### src/rtl/pre_if_stage.sv
// Pre-IF stage: owns the fetch PC, issues one SRAM-style fetch at a time and
// hands {pc, instruction} pairs to IF, applying exception/eret/branch redirects.
module pre_if_stage #(
    parameter logic [31:0] RESET_PC        = 32'hbfc00000,
    parameter logic [31:0] EXCEPTION_ENTRY = 32'hbfc00380
) (
    input  logic        clock,
    input  logic        reset,
    input  logic        if_allow_in,
    output logic        to_if_valid,
    output logic [31:0] to_if_program_count,
    output logic [31:0] to_if_instruction,
    input  logic        id_branch_taken,
    input  logic [31:0] id_branch_target,
    input  logic        wb_exception_valid,
    input  logic        wb_eret_flush,
    input  logic [31:0] cp0_epc,
    output logic        instruction_ram_request,
    output logic [31:0] instruction_ram_address,
    input  logic        instruction_ram_address_ok,
    input  logic        instruction_ram_data_ok,
    input  logic [31:0] instruction_ram_read_data
);

    localparam logic [1:0] REQ  = 2'd0;
    localparam logic [1:0] WAIT = 2'd1;
    localparam logic [1:0] HOLD = 2'd2;

    logic [1:0]  state;
    logic [31:0] fetch_pc;
    logic        cancel;
    logic [31:0] hold_pc;
    logic [31:0] hold_inst;

    logic        redirect;
    logic [31:0] redirect_target;
    logic        misaligned;

    always_comb begin
        redirect        = wb_exception_valid | wb_eret_flush | id_branch_taken;
        redirect_target = id_branch_target;
        if (wb_exception_valid)
            redirect_target = EXCEPTION_ENTRY;
        else if (wb_eret_flush)
            redirect_target = cp0_epc;
    end

    assign misaligned = (fetch_pc[1:0] != 2'b00);

    // A misaligned PC never reaches memory; IF sees it as a pair with a zero word.
    assign instruction_ram_request = reset && (state == REQ) && !misaligned;
    assign instruction_ram_address = fetch_pc;

    assign to_if_valid         = reset && (state == HOLD) && !redirect;
    assign to_if_program_count = hold_pc;
    assign to_if_instruction   = hold_inst;

    always_ff @(posedge clock) begin
        if (!reset) begin
            state     <= REQ;
            fetch_pc  <= RESET_PC;
            cancel    <= 1'b0;
            hold_pc   <= 32'd0;
            hold_inst <= 32'd0;
        end else begin
            case (state)
                REQ: begin
                    if (redirect) begin
                        fetch_pc <= redirect_target;
                        // An accepted request is already wrong-path: drop its response.
                        if (instruction_ram_request && instruction_ram_address_ok) begin
                            cancel <= 1'b1;
                            state  <= WAIT;
                        end
                    end else if (misaligned) begin
                        hold_pc   <= fetch_pc;
                        hold_inst <= 32'd0;
                        state     <= HOLD;
                    end else if (instruction_ram_address_ok) begin
                        state <= WAIT;
                    end
                end
                WAIT: begin
                    if (instruction_ram_data_ok) begin
                        cancel <= 1'b0;
                        if (redirect) begin
                            fetch_pc <= redirect_target;
                            state    <= REQ;
                        end else if (cancel) begin
                            state <= REQ;
                        end else begin
                            hold_pc   <= fetch_pc;
                            hold_inst <= instruction_ram_read_data;
                            state     <= HOLD;
                        end
                    end else if (redirect) begin
                        cancel   <= 1'b1;
                        fetch_pc <= redirect_target;
                    end
                end
                HOLD: begin
                    if (redirect) begin
                        fetch_pc <= redirect_target;
                        state    <= REQ;
                    end else if (if_allow_in) begin
                        fetch_pc <= hold_pc + 32'd4;
                        state    <= REQ;
                    end
                end
                default: state <= REQ;
            endcase
        end
    end

endmodule

### config.mk
export PLATFORM = asap7
export DESIGN_NAME = pre_if_stage
export DESIGN_NICKNAME = d
export VERILOG_FILES = /design/src/rtl/pre_if_stage.sv
export SDC_FILE = /design/constraint.sdc
export NUM_CORES = 1
export LEC_CHECK = 0
export ABC_AREA = 1
export ABC_CLOCK_PERIOD_IN_PS = 345
export BUFFER_PORTS_ARGS = -buffer_cell BUFx2_ASAP7_75t_R
export CAP_MARGIN = 20
export CORE_MARGIN = 2.5
export CORE_UTILIZATION = 42
export CORNER = TC
export CTS_CLUSTER_DIAMETER = 25
export DETAILED_ROUTE_END_ITERATION = 16
export PLACE_DENSITY_LB_ADDON = 0.15
export SLEW_MARGIN = 40
export SYNTH_ARGS = -nofsm -noshare
export SYNTH_HDL_FRONTEND = slang
export SYNTH_SLANG_ARGS = --single-unit
### constraint.sdc
# times in ps, capacitances in fF
create_clock -name clock -period 345 [get_ports clock]
set_input_delay 69 -clock clock [delete_from_list [all_inputs] [get_ports clock]]
set_output_delay 69 -clock clock [all_outputs]
set_load 1 [all_outputs]
# ---- Yosys cells after proc, flatten, opt, wreduce, memory -nomap -nowiden
# Index checks and enable logic that the tools add are counted.
dict set report totals {
  inputBits 104
  ramBits 0
  mem_bits_ro 0
  mem_count 0
  output_inout_bits 98
  latchBits 0
  regBits 99
}
dict set report op_classes {
  n_addsub 1
  reduce_logical 16
  magnitude_cmp 0
  mul 0
  n_eq_ne 14
  n_div 0
  bitwise_logic 2
  muxes 33
  shifts 0
}
# op count
set op_table {}
lappend op_table {{32-bit two-way mux} 15}
lappend op_table {{32-bit one-hot mux with 2 select lines} 3}
lappend op_table {{32-bit by 3-bit adder with 32-bit output, second input constant} 1}
lappend op_table {{2-bit two-way mux} 9}
lappend op_table {{2-bit != test, second input constant} 6}
lappend op_table {{4-bit AND reduction} 2}
lappend op_table {{3-bit != test, second input constant} 2}
lappend op_table {{2-bit one-hot mux with 3 select lines} 1}
lappend op_table {{6-bit AND reduction} 1}
lappend op_table {{2-bit nonzero test} 3}
lappend op_table {{1-bit logical AND} 5}
lappend op_table {{1-bit two-way mux} 4}
lappend op_table {{2-bit by 1-bit != test with 1-bit output, second input constant} 2}
lappend op_table {{4-bit != test, second input constant} 1}
lappend op_table {{3-bit by 2-bit != test with 1-bit output, second input constant} 1}
lappend op_table {{3-bit AND reduction} 1}
lappend op_table {{2-bit by 1-bit == test with 1-bit output, second input constant} 1}
lappend op_table {{2-bit == test, second input constant} 1}
lappend op_table {{1-bit zero test} 2}
lappend op_table {{2-bit zero test} 1}
lappend op_table {{1-bit OR} 2}
lappend op_table {{1-bit one-hot mux with 2 select lines} 1}
lappend op_table {{2-bit OR reduction} 1}

# ---- Depth between registers and ports, before layout
# Gate-level depths: netlist of run 1.
dict set report depth {
  word_depth 7
  ltp_mapped 10
}

# ---- Worst setup path before layout of run 1
# No wires, ideal clock.
dict set report synth_timing {
  kind {register to register}
  startpoint {reg hold_pc[2] (netlist: to_if_program_count[2])}
  endpoint {reg fetch_pc[31] (netlist: instruction_ram_address[31])}
  path_stages_with_launch 9
  period_less_slack_ps 275.6
  t_required_ps 323.7
  t_arrival_ps 254.3
  setup_slack_ps 69.4
  setup_ps 21.3
  n_path_buf 0
  path_cell_list {DFFHQNx1 > NOR2x1 > NAND2x1 > NOR2x1 > NAND2x1 > NOR2x1 > XOR2x2 > AOI21x1 > OAI21x1}
}
dict set report synth_via {
  elab_chain_cells 4
}
# item line
set synth_lines {}
lappend synth_lines {{start, declared} 32} ;# logic [31:0] hold_pc;
lappend synth_lines {{start signal, assigned} 76} ;# hold_pc <= fetch_pc;
lappend synth_lines {{start signal, assigned} 92} ;# hold_pc <= fetch_pc;
lappend synth_lines {{32-bit by 3-bit adder with 32-bit output} 106} ;# fetch_pc <= hold_pc + 32'd4;
lappend synth_lines {{32-bit two-way mux} 105} ;# end else if (if_allow_in) begin
lappend synth_lines {{32-bit two-way mux} 102} ;# if (redirect) begin
lappend synth_lines {{32-bit one-hot mux with 2 select lines} 66} ;# case (state)
lappend synth_lines {{end signal, assigned} 69} ;# fetch_pc <= redirect_target;
lappend synth_lines {{end signal, assigned} 103} ;# fetch_pc <= redirect_target;
lappend synth_lines {{end signal, assigned} 106}
lappend synth_lines {{end, declared} 30} ;# logic [31:0] fetch_pc;
# No other way between the ends. The select of a mux whose other input is x is not followed.
# A chain may end at the register's enable or synchronous reset.

# ---- Worst setup path after layout of run 1
dict set report layout_timing {
  startpoint {reg state[1]}
  endpoint {out instruction_ram_request}
}
dict set report layout_via {
  elab_chain_cells 3
}
# item line
set layout_lines {}
lappend layout_lines {{start, declared} 29} ;# logic [1:0] state;
lappend layout_lines {{start signal, assigned} 60} ;# state <= REQ;
lappend layout_lines {{start signal, assigned} 73} ;# state <= WAIT;
lappend layout_lines {{start signal, assigned} 78} ;# state <= HOLD;
lappend layout_lines {{2-bit zero test} 51} ;# assign instruction_ram_request = reset && (state == REQ) && !misaligned;
lappend layout_lines {{1-bit logical AND (2 in series)} 51}
lappend layout_lines {{end, declared} 18} ;# output logic instruction_ram_request,
# No other way between the ends.

==> flow_summary.toml, run 1 <==
[drt]
wl_per_cell_um = 2.23
viasPerCell = 6.56
drtPass1Iterations = 2
wl_um = 2500
drc = 0
drt_iter0_drc = 159
via_count = 7355
ant_nets = 0

[critical_path]
crit_path_start_kind = "register"
cp-end-kind = "primary output"
cp_num_buf_inv = 1
cp.arrival_ps = 238
path_delay_family = "flip-flops"
slowest_delay_ps = 79
crit_path_top_delay_cell = "DFFHQNx1"
cp_data_required_time_ps = 276
rrSetupSlack_ps = 40
crit_chain = "AND2x2 > NAND2x1 > NOR2x1 > BUFx2"
critical_path_class = "reg2out"
ff2ff_path_depth = 8
worstPathMaxFanout = 6
timing.rr.start = "to_if_program_count[2]"
reg2reg_to = "instruction_ram_address[29]"

[timing]
min_period_ps = 307
setup_viol = 0
skew_ps = 5.54
finalHoldViolCount = 0
slew_viol_final = 0
rsz0062_at_grt = "no"
fmax_ghz = 3.26
maxSlewHeadroom_pct = 59.9
fin_setup_tns_ps = 0
tightest_slew_ps = 128
fin_crit_sh_pct = 89.0

[finish]
syn_to_final_growth_pct = 18.1
fin_nets = 1114
layout_common_cells = "BUFx2, INVx1, DFFHQNx1"
layout_commonest_cell = "BUFx2"
diodes = 0
drive_gt1_share_pct = 35.0
fillers = 1288

[synth]
yosysSeqAreaShare_pct = 31.0
synth.distinct_cells = 23
avgSynthCellArea_um2 = 0.113
synth_fp_nets = 928
synth_seq_cells = 99
ys_warn_count = 1
syn_inst = 824
syn_area_um2 = 93.2

[clock_network]
cts_buffer_depth = 2
cts.reportedPaths.clkPinSlew_ps = 30
cts_setup_buffers = 0
cts_resized = 0
cts_inserted_buffers = 9
cts_tree = "done"
cts.sinks = 99
cts_hold_buf = 0
clk_latency_ps = 68
htree_levels = 3
root_buffer = "BUFx4"

[floorplan]
ios = 202
start_util_pct = 43.0
die_x_um = 19.9
core-area_um2 = 217
die_h_um = 19.9
num_rows = 54
dieArea_um2 = 396

[grt]
globalRouteOverflowTotal = 0
grt_max_degree = 42
grt_pass1_wl_um = 3730
first_global_vias = 6634
grtUsageTotal_pct = 7.52

[power]
irDropWorstVdd_uv = 1940
leakage_nw = 96.4
power_density_nw_per_um2 = 7020
total_power_mw = 0.772

[placed_design]
hpwl_um = 2000
globalplace.congestion = 0.550
numPortBuffers = 201

[min_path]
min_from = "reset"
hold_path_end = "instruction_ram_address[24]"
min_path_cells = 2
worst_hold_path_type = "in2reg"

[run_status]
status = "complete, no violations"

[run]
drv_cap = 0
==> final cells by class <==
cell class / count / area, um2 / area share, %
Inverter: 158 / 6.98 / 6.35
Timing Repair Buffer: 229 / 17.6 / 16.0
Tap cell: 108 / 3.15 / 2.86
Sequential cell: 99 / 28.9 / 26.2
Multi-Input combinational cell: 513 / 52.1 / 47.3
Clock buffer: 10 / 1.04 / 0.941
Clock inverter: 4 / 0.335 / 0.305
==> kinds of logic after synthesis <==
logic type,count (synthesis),share of synthesized area [%]
AND/OR/NAND/NOR,229,22.3
AO/OA/AOI/OAI,277,32.4
buffers and inverters,212,13.1
XOR/XNOR,7,1.21
flip-flops,99,31.0
==> power breakdown <==
group / internal [mW] / leakage [nW] / switching (mW)
logic: 0.101 / 72.9 / 0.108
registers: 0.369 / 22.0 / 0.0182
clock network: 0.0584 / 1.59 / 0.118
==> worst register-to-register path, stage by stage, from the launching register on <==
cell and delay, ps:
DFFHQNx1 64, NOR2x1 26, NAND2x1 28, NOR2x1 43, NAND2x1 44, NOR2x1 26
XOR2x2 38, AOI21x1 10, OAI21x1 14
==> cell usage after synthesis (all sizes together) <==
cell	instances	share of area (%)
AOI21	97	12
DFFHQN	99	31
NOR3	1	0.17
OA21	67	7.3
OR3	47	4.4
AO21	42	3.9
AO31	1	0.25
OAI21	54	6.8
XOR2	7	1.2
NAND3	8	1.4
AND2	15	1.4
NOR2	79	7.4
NAND2	70	6.6
AND3	9	0.85
INV	158	7.5
BUF	54	5.6
OA211	16	2.0
==> layer usage <==
layer / vias up / GRT usage [%] / routed length (um) / share of wire, %
M1: 2992 / - / - / -
M2: 3802 / 16.6 / 967 / 39
M3: 416 / 12.8 / 1010 / 40
M4: 143 / 4.39 / 318 / 13
M5: 2 / 3.40 / 199 / 8.0
M6: 0 / 0 / 0 / 0
M7: - / 0 / 0 / 0
==> registers in the layout, indices dropped and copies added (netlist names) <==
signal,flops
to_if_program_count,32
instruction_ram_address,32
to_if_instruction,32
state,2
cancel,1
==> worst max-delay path by stage <==
stage | from | end | depth (start not counted)
3_3_place_gp | wb_eret_flush | instruction_ram_address[7] | 9
3_5_place_dp | wb_eret_flush | instruction_ram_address[7] | 9
6_report | state[1] | instruction_ram_request | 4
2_1_floorplan | to_if_program_count[2] | instruction_ram_address[31] | 8
5_1_grt | to_if_program_count[2] | instruction_ram_address[29] | 8
4_1_cts | state[1] | instruction_ram_request | 4
==> metrics by stage <==
stage	worst slack [ps]	cells	hold slack (ps)	instance area, um2	util [%]
2_1_floorplan	69.4	824	67.1	93.2	-
3_3_place_gp	9.53	1107	67.2	109	50.2
3_5_place_dp	8.38	1107	67.7	109	50.2
4_1_cts	34.2	1121	25.4	110	50.8
5_1_grt	22.9	1121	23.6	110	50.8
6_report	38.1	1121	27.5	110	50.8
(Power assumes the default switching activity.)
==> run 2: changes to the inputs <==
CELL_PAD_IN_SITES_DETAIL_PLACEMENT = 1   (was default)
CELL_PAD_IN_SITES_GLOBAL_PLACEMENT = 1   (was default)
CORE_UTILIZATION = 41   (was 42)
==> run 2 against run 1 <==
  * Count of clock-buffer cells in the layout grew 3
  * Setup slack worse by 13 ps
  * Core utilization down 1.2 points
==> flow_summary.toml, run 2 (synthesis gave the netlist of run 1 again) <==
[power]
total_power_mw = 0.808
power_density_nw_per_um2 = 7300
irDropWorstVdd_uv = 2660
leakage_nw = 97.6

[finish]
syn_to_final_growth_pct = 18.8
fillers = 1721
layout_commonest_cell = "BUFx2"
stdcell_count = 1120
stdcell_area_um2 = 111
fin_nets = 1109
layout_common_cells = "BUFx2, INVx1, DFFHQNx1"
diodes = 0
multi_input_area_um2 = 52.1
drive_gt1_share_pct = 34.9
regArea_um2 = 28.9

[floorplan]
core-area_um2 = 223
num_rows = 55
dieArea_um2 = 403
die_h_um = 20.1
die_x_um = 20.1
start_util_pct = 41.8
ios = 202

[critical_path]
cp.arrival_ps = 251
crit_path_start_kind = "register"
worstPathMaxFanout = 10
cp_data_required_time_ps = 276
critical_path_class = "reg2out"
cp-end-kind = "primary output"

[placed_design]
globalplace.congestion = 0.558
numPortBuffers = 201
hpwl_um = 2150
place_area_um2 = 109
place_inst = 1104

[drt]
wl_um = 2670
drc = 0
viasPerCell = 6.66
dr_wl_m3_um = 1080
drt_iter0_drc = 126
ant_nets = 0
m2_length_um = 1050
wl_per_cell_um = 2.38
via_count = 7464
drtPass1Iterations = 4
wl_m4_um = 324

[clock_network]
cts_resized = 0
cts.reportedPaths.clkPinSlew_ps = 31
cts.sinks = 99
root_buffer = "BUFx4"
cts_buffer_depth = 2
htree_levels = 3
cts_inserted_buffers = 9
clk_latency_ps = 68
cts_tree = "done"
cts_setup_buffers = 0
cts_hold_buf = 0

[timing]
skew_ps = 5.64
tightest_slew_ps = 115
fin_setup_tns_ps = 0
slew_viol_final = 0
holdWs_ps = 28.8
fin_crit_sh_pct = 92.8
rsz0062_at_grt = "no"
setup_viol = 0
min_period_ps = 320
fmax_ghz = 3.12
finalHoldViolCount = 0
maxSlewHeadroom_pct = 64.1

[grt]
first_global_vias = 7082
grt_pass1_wl_um = 4020
globalRouteOverflowTotal = 0
grt_max_degree = 45
grtUsageTotal_pct = 7.89

[run_status]
status = "complete, no violations"

[run]
drv_cap = 0

[min_path]
worst_hold_path_type = "in2reg"
[run 2: cell count changes in the layout (fill, tap and decap cells not counted), sizes merged]
cell,previous run,this run
BUF,239,237
INV,162,161
[run 2: metal layers]
layer	track usage [%]	part of all wire [%]
M2	16.7	39
M3	13.4	40
M4	4.80	12
M5	4.12	8.2
M6	0	0
M7	0	0
[run 2: worst max-delay path: stages (launching register included)]
cell      delay, ps
DFFHQNx1         68
BUFx3            35
AND2x2           28
NAND2x1          18
NOR2x1           12
BUFx2            23
[run 2: final timing paths]
path	from	endpoint	slack (ps)	cells past startpoint
max reg2reg	to_if_program_count[3]	instruction_ram_address[28]	41	8
min	instruction_ram_read_data[8]	to_if_instruction[8]	29	4
max	state[0]	instruction_ram_request	25	5
min reg2reg	instruction_ram_address[3]	to_if_program_count[3]	65	2
[run 2: through the flow]
step	utilization [%]	setup slack, ps
after global routing	49.6	11.0
after detailed placement	48.8	18.4
after CTS	49.6	19.6
final	49.6	24.7
after floorplan	-	69.4
after global placement	48.8	21.2
[run 2: cell type report]
type	count	area share (%)
sequential	99	26.1
timing repair buffer	224	16.0
inverter	158	6.31
clock inverter	3	0.198
clock buffer	13	1.46
multi-input combinational	513	47.1
tap	110	2.90
[run 2: report_power, final]
group / switching, mW / total, mW / internal [mW] / leakage, nW
combinational: 0.109 / 0.211 / 0.102 / 73.3
clock: 0.119 / 0.209 / 0.0906 / 2.29
sequential: 0.0186 / 0.387 / 0.369 / 22.0
==> run 3: changes to the inputs <==
ABC_CLOCK_PERIOD_IN_PS = 350   (was 345)
CORE_MARGIN = default   (was 2.5)
MAX_ROUTING_LAYER = M5   (was default)
clock period = 350 ps   (was 345 ps; I/O delays follow)
==> run 3 against run 2 <==
  * Sequential share of layout area rose by 0.093 points
  * Sequential power down 1%
  * Hold slack got worse by 0.43 ps
  * Design area shrank 0.36%
  * Power down 1.7%
  * Final cell count unchanged
  * Global-route usage up 4.9 points
  * Setup slack better by 6.5 ps
  * Combinational power decreased by 3%
  * Clock power about the same
  * Flip-flop and latch count unchanged
  * Wire length is 12% lower
==> flow_summary.toml, run 3 (synthesis gave the netlist of run 1 again) <==
[floorplan]
dieArea_um2 = 292
start_util_pct = 41.8
die_h_um = 17.1
core-area_um2 = 223
die_x_um = 17.1
ios = 202
num_rows = 55

[timing]
tightest_slew_ps = 125
min_period_ps = 319
fin_crit_sh_pct = 91.1
setup_viol = 0
fin_setup_tns_ps = 0
fmax_ghz = 3.14
skew_ps = 5.40
finalHoldViolCount = 0
rsz0062_at_grt = "no"
holdWs_ps = 28.3
maxSlewHeadroom_pct = 61.1
slew_viol_final = 0

[critical_path]
cp.arrival_ps = 249
cp_data_required_time_ps = 280
critical_path_class = "reg2out"
ff2ff_path_depth = 8
timing.rr.start = "to_if_program_count[2]"
reg2reg_to = "instruction_ram_address[28]"
crit_path_start_kind = "register"
cp-end-kind = "primary output"
worstPathMaxFanout = 8
rrSetupSlack_ps = 44

[run_status]
status = "complete, no violations"

[clock_network]
cts_setup_buffers = 0
htree_levels = 3
root_buffer = "BUFx4"
cts_resized = 0
clk_latency_ps = 68
cts.sinks = 99
cts_buffer_depth = 2
cts_tree = "done"
cts_inserted_buffers = 9
cts_hold_buf = 0
cts.reportedPaths.clkPinSlew_ps = 32

[drt]
drtPass1Iterations = 4
wl_per_cell_um = 2.09
wl_um = 2340
drt_iter0_drc = 83
viasPerCell = 6.55
ant_nets = 0
via_count = 7339
drc = 0

[placed_design]
numPortBuffers = 201
globalplace.congestion = 0.606
hpwl_um = 1870

[power]
leakage_nw = 96.5
power_density_nw_per_um2 = 7200
irDropWorstVdd_uv = 1920

[run]
drv_cap = 0

[grt]
globalRouteOverflowTotal = 0
grt_pass1_wl_um = 3590
grt_max_degree = 49
grtUsageTotal_pct = 12.7
first_global_vias = 7119

[min_path]
hold_path_end = "to_if_instruction[27]"
worst_hold_path_type = "in2reg"
min_from = "instruction_ram_read_data[27]"
min_path_cells = 4

[finish]
drive_gt1_share_pct = 34.9
layout_commonest_cell = "BUFx2"
syn_to_final_growth_pct = 18.3
fin_nets = 1110
diodes = 0
layout_common_cells = "BUFx2, INVx1, DFFHQNx1"
run 3: cell count changes in the layout (fill, tap and decap cells not counted), sizes merged:
cell | before | now
BUF | 237 | 236
INV | 161 | 162
run 3: worst max-delay path by stage:
stage / cells past startpoint / endpoint / start
after floorplan: 8 / instruction_ram_address[31] / to_if_program_count[2]
after global placement: 7 / to_if_instruction[30] / wb_exception_valid
after detailed placement: 9 / instruction_ram_address[9] / wb_exception_valid
after CTS: 4 / to_if_valid / state[0]
after global routing: 4 / to_if_valid / state[0]
final: 4 / to_if_valid / state[0]
run 3: critical path, stage by stage, from the launching register on:
cell and delay, ps:
DFFHQNx1 81, INVx1 30, NOR2x1 22, AND3x1 28, BUFx2 21
run 3: area by class of cell:
class / count / area [um2]
clock buffers: 11 / 1.43
fillers: 1673 / 113
clock inverters: 4 / 0.394
multi-input cells: 513 / 52.1
well taps: 110 / 3.21
inverters: 158 / 6.98
flip-flops and latches: 99 / 28.9
repair buffers: 225 / 17.3
run 3: power breakdown:
group / internal [mW] / switching [mW]
Clock: 0.0848 / 0.122
Combinational: 0.0990 / 0.105
Sequential: 0.363 / 0.0192
run 3: through the flow:
| step | setup slack (ps) | cell area [um2] | cells | util, % | total power, mW |
|---|---|---|---|---|---|
| 5_1_grt | 16.2 | 110 | 1120 | 49.5 | 0.819 |
| 3_3_place_gp | 25.5 | 108 | 1105 | 48.6 | 0.603 |
| 6_report | 31.2 | 110 | 1120 | 49.5 | 0.794 |
| 3_5_place_dp | 23.5 | 108 | 1105 | 48.6 | 0.604 |
| 4_1_cts | 24.9 | 110 | 1120 | 49.5 | 0.800 |
| 2_1_floorplan | 74.4 | 93.2 | 824 | - | 0.548 |
run 3: layer usage:
metal | vias up | GRT usage (%) | wire, um
M2 | 3895 | 23.6 | 1000
M7 | - | - | 0
M5 | 0 | 3.65 | 128
M1 | 2985 | - | -
M6 | 0 | - | 0
M3 | 345 | 17.5 | 1000
M4 | 114 | 3.55 | 211
